<file path="src/rtl/imem_loader.sv">
// imem_loader: assembles a little-endian byte stream into 32-bit instruction
// words, writes them into instruction memory, and holds the processor in
// reset until the whole program has been loaded.
//
// Ports
//   clk          single clock, rising-edge active
//   reset        asynchronous active-low reset
//   s_valid      upstream byte valid
//   s_data       program byte (byte 0 of a word lands in bits [7:0])
//   s_last       final program byte, qualified by s_valid
//   s_ready      loader accepts a byte this cycle
//   mem_we       one-cycle instruction-memory write strobe
//   mem_addr     word address of the write (holds between writes)
//   mem_wdata    assembled word (holds between writes)
//   cpu_reset    active-high reset into the processor
//   done         program loaded, processor released
//   err_overflow program did not fit in DEPTH_WORDS (terminal)
//   word_count   number of words written so far (saturates at DEPTH_WORDS)
module imem_loader #(
  parameter int unsigned DEPTH_WORDS = 64,
  parameter int unsigned ADDR_W      = 6
) (
  input  logic              clk,
  input  logic              reset,
  input  logic              s_valid,
  input  logic [7:0]        s_data,
  input  logic              s_last,
  output logic              s_ready,
  output logic              mem_we,
  output logic [ADDR_W-1:0] mem_addr,
  output logic [31:0]       mem_wdata,
  output logic              cpu_reset,
  output logic              done,
  output logic              err_overflow,
  output logic [ADDR_W:0]   word_count
);

  if (DEPTH_WORDS == 0 || DEPTH_WORDS > (1 << ADDR_W)) begin : g_bad_depth
    $error("imem_loader: DEPTH_WORDS must be in 1..2**ADDR_W");
  end

  typedef enum logic [1:0] {
    LOAD  = 2'd0,
    WRITE = 2'd1,
    DONE  = 2'd2,
    ERROR = 2'd3
  } state_t;

  localparam logic [ADDR_W-1:0] LAST_ADDR = ADDR_W'(DEPTH_WORDS - 1);
  localparam logic [ADDR_W:0]   MAX_COUNT = (ADDR_W + 1)'(DEPTH_WORDS);

  state_t            state;
  logic [31:0]       byte_buf;   // bytes received so far; unreceived bytes stay 0
  logic [1:0]        byte_idx;
  logic              last_seen;  // word being written carried s_last
  logic [ADDR_W-1:0] wr_addr;    // address of the word currently being assembled
  logic [31:0]       asm_word;
  logic              accept;

  // Outputs decode the registered state only; the async reset forces LOAD,
  // so cpu_reset/done/mem_we react to reset without a clock edge.
  assign s_ready      = reset && (state == LOAD);
  assign mem_we       = (state == WRITE);
  assign cpu_reset    = (state != DONE);
  assign done         = (state == DONE);
  assign err_overflow = (state == ERROR);

  assign accept = s_valid && s_ready;

  // Buffer with the incoming byte merged into its lane.
  always_comb begin
    asm_word = byte_buf;
    asm_word[{byte_idx, 3'b000} +: 8] = s_data;
  end

  // mem_addr/mem_wdata are loaded only when a word completes, separately from
  // the assembly buffer and running address, so they hold steady between
  // writes while the next word is being built.
  always_ff @(posedge clk or negedge reset) begin
    if (!reset) begin
      state      <= LOAD;
      byte_buf   <= '0;
      byte_idx   <= '0;
      last_seen  <= 1'b0;
      wr_addr    <= '0;
      mem_addr   <= '0;
      mem_wdata  <= '0;
      word_count <= '0;
    end else begin
      case (state)
        LOAD: begin
          if (accept) begin
            if (byte_idx == 2'd3 || s_last) begin
              state     <= WRITE;
              mem_wdata <= asm_word;
              mem_addr  <= wr_addr;
              last_seen <= s_last;
              byte_buf  <= '0;
              byte_idx  <= '0;
            end else begin
              byte_buf <= asm_word;
              byte_idx <= byte_idx + 2'd1;
            end
          end
        end
        WRITE: begin
          if (word_count != MAX_COUNT) begin
            word_count <= word_count + (ADDR_W + 1)'(1);
          end
          if (last_seen) begin
            state <= DONE;
          end else if (wr_addr == LAST_ADDR) begin
            state <= ERROR;
          end else begin
            state   <= LOAD;
            wr_addr <= wr_addr + ADDR_W'(1);
          end
        end
        default: begin
          // DONE and ERROR are terminal until reset.
        end
      endcase
    end
  end

endmodule

</file>
<file path="config.mk">
export PLATFORM = asap7
export DESIGN_NAME = imem_loader
export DESIGN_NICKNAME = d
export VERILOG_FILES = /design/src/rtl/imem_loader.sv
export SDC_FILE = /design/constraint.sdc
export NUM_CORES = 1
export LEC_CHECK = 0
export BUFFER_PORTS_ARGS = -buffer_cell BUFx3_ASAP7_75t_R
export CAP_MARGIN = 20
export CORE_ASPECT_RATIO = 1.5
export CORE_MARGIN = 2.5
export CORE_UTILIZATION = 40
export CORNER = BC
export CTS_BUF_LIST = BUFx8_ASAP7_75t_R BUFx16f_ASAP7_75t_R
export CTS_CLUSTER_DIAMETER = 25
export DETAILED_ROUTE_END_ITERATION = 10
export PLACE_DENSITY = 0.66
export SLEW_MARGIN = 20
export SYNTH_ARGS = -nofsm -noshare
export SYNTH_HDL_FRONTEND = slang
export SYNTH_SLANG_ARGS = --single-unit
</file>
<file path="constraint.sdc">
# times in ps, capacitances in fF
create_clock -name clk -period 220 [get_ports clk]
set_input_delay 22 -clock clk [delete_from_list [all_inputs] [get_ports clk]]
set_output_delay 22 -clock clk [all_outputs]
set_load 2 [all_outputs]
</file>
==> run metrics <==
result of the run complete, no violations; DRC 0; cell types occupying the most area after synthesis DFFASRHQNx1_ASAP7_75t_R, INVx1_ASAP7_75t_R, AO22x1_ASAP7_75t_R, AOI21x1_ASAP7_75t_R, OA211x2_ASAP7_75t_R; CORE AREA 145 µm²; slew at the pin closest to its max-slew limit 114 ps; Syn Inst Count 395; post-synthesis sequential area ratio 0.554; area fraction in compound gates after synthesis 0.237; Clk Latency, worst-skew pair 41 ps; count of antenna-violating nets left after detailed routing 0; post-detailed-placement half-perimeter wirelength approximately 970 µm; routed wl M3 about 660 µm; share of layout cells above drive strength 1 0.267; biggest fanout along the worst timing path 25; setup fix buffers added after clock tree synthesis 0; reported max-cap violation count 0; proportion of netlist area held by the largest area contributor 0.554; starting density of the core 0.416; post-synthesis cell type with the largest combined area DFFASRHQNx1_ASAP7_75t_R; RePlAce Congestion 0.545; count of placed standard cells in the final layout, fillers left out 667; total number of H-tree levels 3; kind of critical path flip-flop to flip-flop; floorplan die area 301 µm²; Critical Path Sink Type flip-flop; Worst Reg-to-Reg Cells 5; Slowest cell on crit path DFFASRHQNx1_ASAP7_75t_R; maximum count of clock buffers along a single path 2; xor/xnor share of the synthesized area 0.0213; Placement Cell Area 72.2 µm²; DRT Wirelength 1250 µm; combined flip-flop and latch cell area 33.4 µm²; post-route worst setup slack approximately 26 ps; Top-Level Pins a little over 60; first-pass GRT wire length 2030 µm; Leak Pwr 34.8 nW; required arrival time at the worst endpoint 247 ps; Wirelength per Cell 1.88 µm; clock buffer count from CTS 9; largest net degree at the start of global routing 89; startpoint of the worst register-to-register path byte_idx[0]$_DFFE_PN0P_; Synthesis Warnings 1; clock tree root buffer cell BUFx8_ASAP7_75t_R; RSZ-0062 raised after global routing false; Fin Setup TNS 0 ps; clock input transition at the sequential cells of the worst setup and hold paths 13 ps; leading cell types in the layout, fill and taps excluded INVx1_ASAP7_75t_R, DFFASRHQNx1_ASAP7_75t_R, TIEHIx1_ASAP7_75t_R, BUFx3_ASAP7_75t_R, AOI21x1_ASAP7_75t_R; Post-Place Setup Slack 36.5 ps; total number of clock tree sinks 88; final number of setup-violating endpoints 0; Max Slew Vio Count 0; worst hold path class input port to flip-flop; drt via density 6.16; most frequent standard cell in the layout excluding fill and tap cells INVx1_ASAP7_75t_R; post-route design area between 70 and 80 µm²; Register-to-Register Setup Slack 26 ps; sequential share of power 0.427; synthesized-area fraction occupied by adder cells 0; Total GRT Usage 0.0515; flop and latch count out of synthesis 88; CP cell instances NOR2x1 > OA21x2 > BUFx3 > NAND2x1 > OA21x2; CP Launch Type flip-flop; height of the die 20.0 µm; layout overhead on the synthesized area 23.7%; 1st-iter DRT viols 158; headroom to the max-slew limit 0.643; dominant combinational cell family by area after synthesis compound AO/OA/AOI/OAI gates; CTS tree done; cell mode on critical path OA21x2_ASAP7_75t_R; number of buffers added to fix hold violations after cts 4; total inserted antenna cells 0; Internal Pwr Total 0.00119 W; layout filler cell count 772; final setup skew 2.67 ps; final hold violation count 0; buffers added on ports 61; shortest clock period the worst path allows after layout 194 ps; reg-to-reg endpoint mem_addr[5]$_DFFE_PN0P_; Mean Syn Cell Area 0.152 µm²; Most used DFF post-synth DFFASRHQNx1_ASAP7_75t_R; length of the first detailed-routing pass in iterations 4; critical hold path startpoint s_last; Hold Worst Slack between 1 and 1.5 ps; synthesized-area fraction occupied by and/or/nand/nor cells 0.0901; post-synthesis instance area 60.2 µm²; destination of the worst hold path last_seen$_DFFE_PN0P_; M2 wire length between 400 and 500 µm; CP peak stage delay 57 ps; total congestion overflow 0; final net count 569; relative contribution of the clock network to total power 0.208; quantity of gates resized following cts 0; area of the multi-input gates 21.0 µm²; total vias in the final route 4107; Power Density 24600 nW/µm²; net load switching power between 0.0006 and 0.0007 W; distinct cell type count after synthesis 27; timing-limited maximum frequency a little over 5000 MHz; CP arrival 220 ps; Combinational Power Share 0.365; share of flip-flops with an asynchronous set or reset 1.00; number of core rows 54; maximum ir drop on the vdd rail 7230 µV; number of global-route vias before repair 3875; instance count along the most critical hold path 2; horizontal die dimension 15.0 µm; share of the clock period used by the worst path after layout 0.880; share of total power consumed by net switching 0.353; M4 Wirelength about 140 µm; placed cell count roughly 650
-- area by class of cell --
class	instances	area share
Tap cell	108	0.0423
Inverter	94	0.0554
Sequential cell	88	0.448
Multi-Input combinational cell	193	0.282
Timing Repair Buffer	83	0.0969
Tie cell	88	0.0517
Clock inverter	4	0.00274
Clock buffer	9	0.0211
-- per-layer routing --
layer  track usage  share of wire  up-vias
M5          0.0162          0.036        0
M7               0              0        -
M2          0.0979           0.32     2269
M6               0              0        0
M1               -              -     1545
M4          0.0269           0.11       43
M3           0.109           0.53      250
-- cell usage after synthesis, types with 3 or more instances --
cell / count
INVx1_ASAP7_75t_R: 93
DFFASRHQNx1_ASAP7_75t_R: 88
AOI21x1_ASAP7_75t_R: 25
AO22x1_ASAP7_75t_R: 24
OA211x2_ASAP7_75t_R: 24
AO21x1_ASAP7_75t_R: 22
NAND2x1_ASAP7_75t_R: 20
AO32x1_ASAP7_75t_R: 16
BUFx2_ASAP7_75t_R: 14
AND2x2_ASAP7_75t_R: 13
OA21x2_ASAP7_75t_R: 8
OAI21x1_ASAP7_75t_R: 7
XNOR2x2_ASAP7_75t_R: 7
NOR2x1_ASAP7_75t_R: 6
OR4x1_ASAP7_75t_R: 5
AND3x1_ASAP7_75t_R: 4
BUFx6f_ASAP7_75t_R: 4
OR3x1_ASAP7_75t_R: 4
AND4x1_ASAP7_75t_R: 3
-- worst max-delay path: cells and delay by family, from the launching register on --
kind / cells / cell delay, ps
and+or+nand+nor: 2 / 26
buffers and inverters: 1 / 33
DFF: 1 / 57
AOI/OAI and AO/OA: 2 / 51
-- state kept, by name, indices dropped and copies added (netlist names) --
name        cells
mem_addr        6
last_seen       1
mem_wdata      32
byte_buf       32
byte_idx        2
word_count      7
wr_addr         6
state           2
-- cell families (layout without fill, tap and decap cells) --
family / Yosys count / count (layout)
flip-flops: 88 / 88
AO/OA/AOI/OAI: 126 / 126
XOR/XNOR: 8 / 8
other: 1 / 88
buffers and inverters: 113 / 190
AND/OR/NAND/NOR: 59 / 59
-- power groups by stage --
stage	logic [W]	clock network [W]	registers (W)
2_1_floorplan	0.000419	0	0.000776
3_3_place_gp	0.000673	0	0.000795
3_5_place_dp	0.000679	0	0.000797
4_1_cts	0.000682	0.000387	0.000786
5_1_grt	0.000713	0.000405	0.000795
6_report	0.000670	0.000382	0.000783
-- worst max path at each step --
stage	cells past startpoint	to	start	slack, ps
floorplan	5	mem_addr[0]$_DFFE_PN0P_	state[1]$_DFFE_PN0P_	40
global placement	6	mem_wdata[14]$_DFFE_PN0P_	byte_idx[0]$_DFFE_PN0P_	39
detailed placement	6	mem_wdata[15]$_DFFE_PN0P_	byte_idx[0]$_DFFE_PN0P_	37
CTS	5	mem_we	state[0]$_DFFE_PN0P_	29
global route	5	mem_we	state[0]$_DFFE_PN0P_	22
finish	5	mem_addr[5]$_DFFE_PN0P_	byte_idx[0]$_DFFE_PN0P_	26
-- through the flow --
stage               total power, W   util
finish                     0.00184  0.514
global route               0.00191  0.514
CTS                        0.00185  0.513
detailed placement         0.00148  0.498
global placement           0.00147  0.498
floorplan                  0.00119      -
Power figures use the tool's default switching activity.
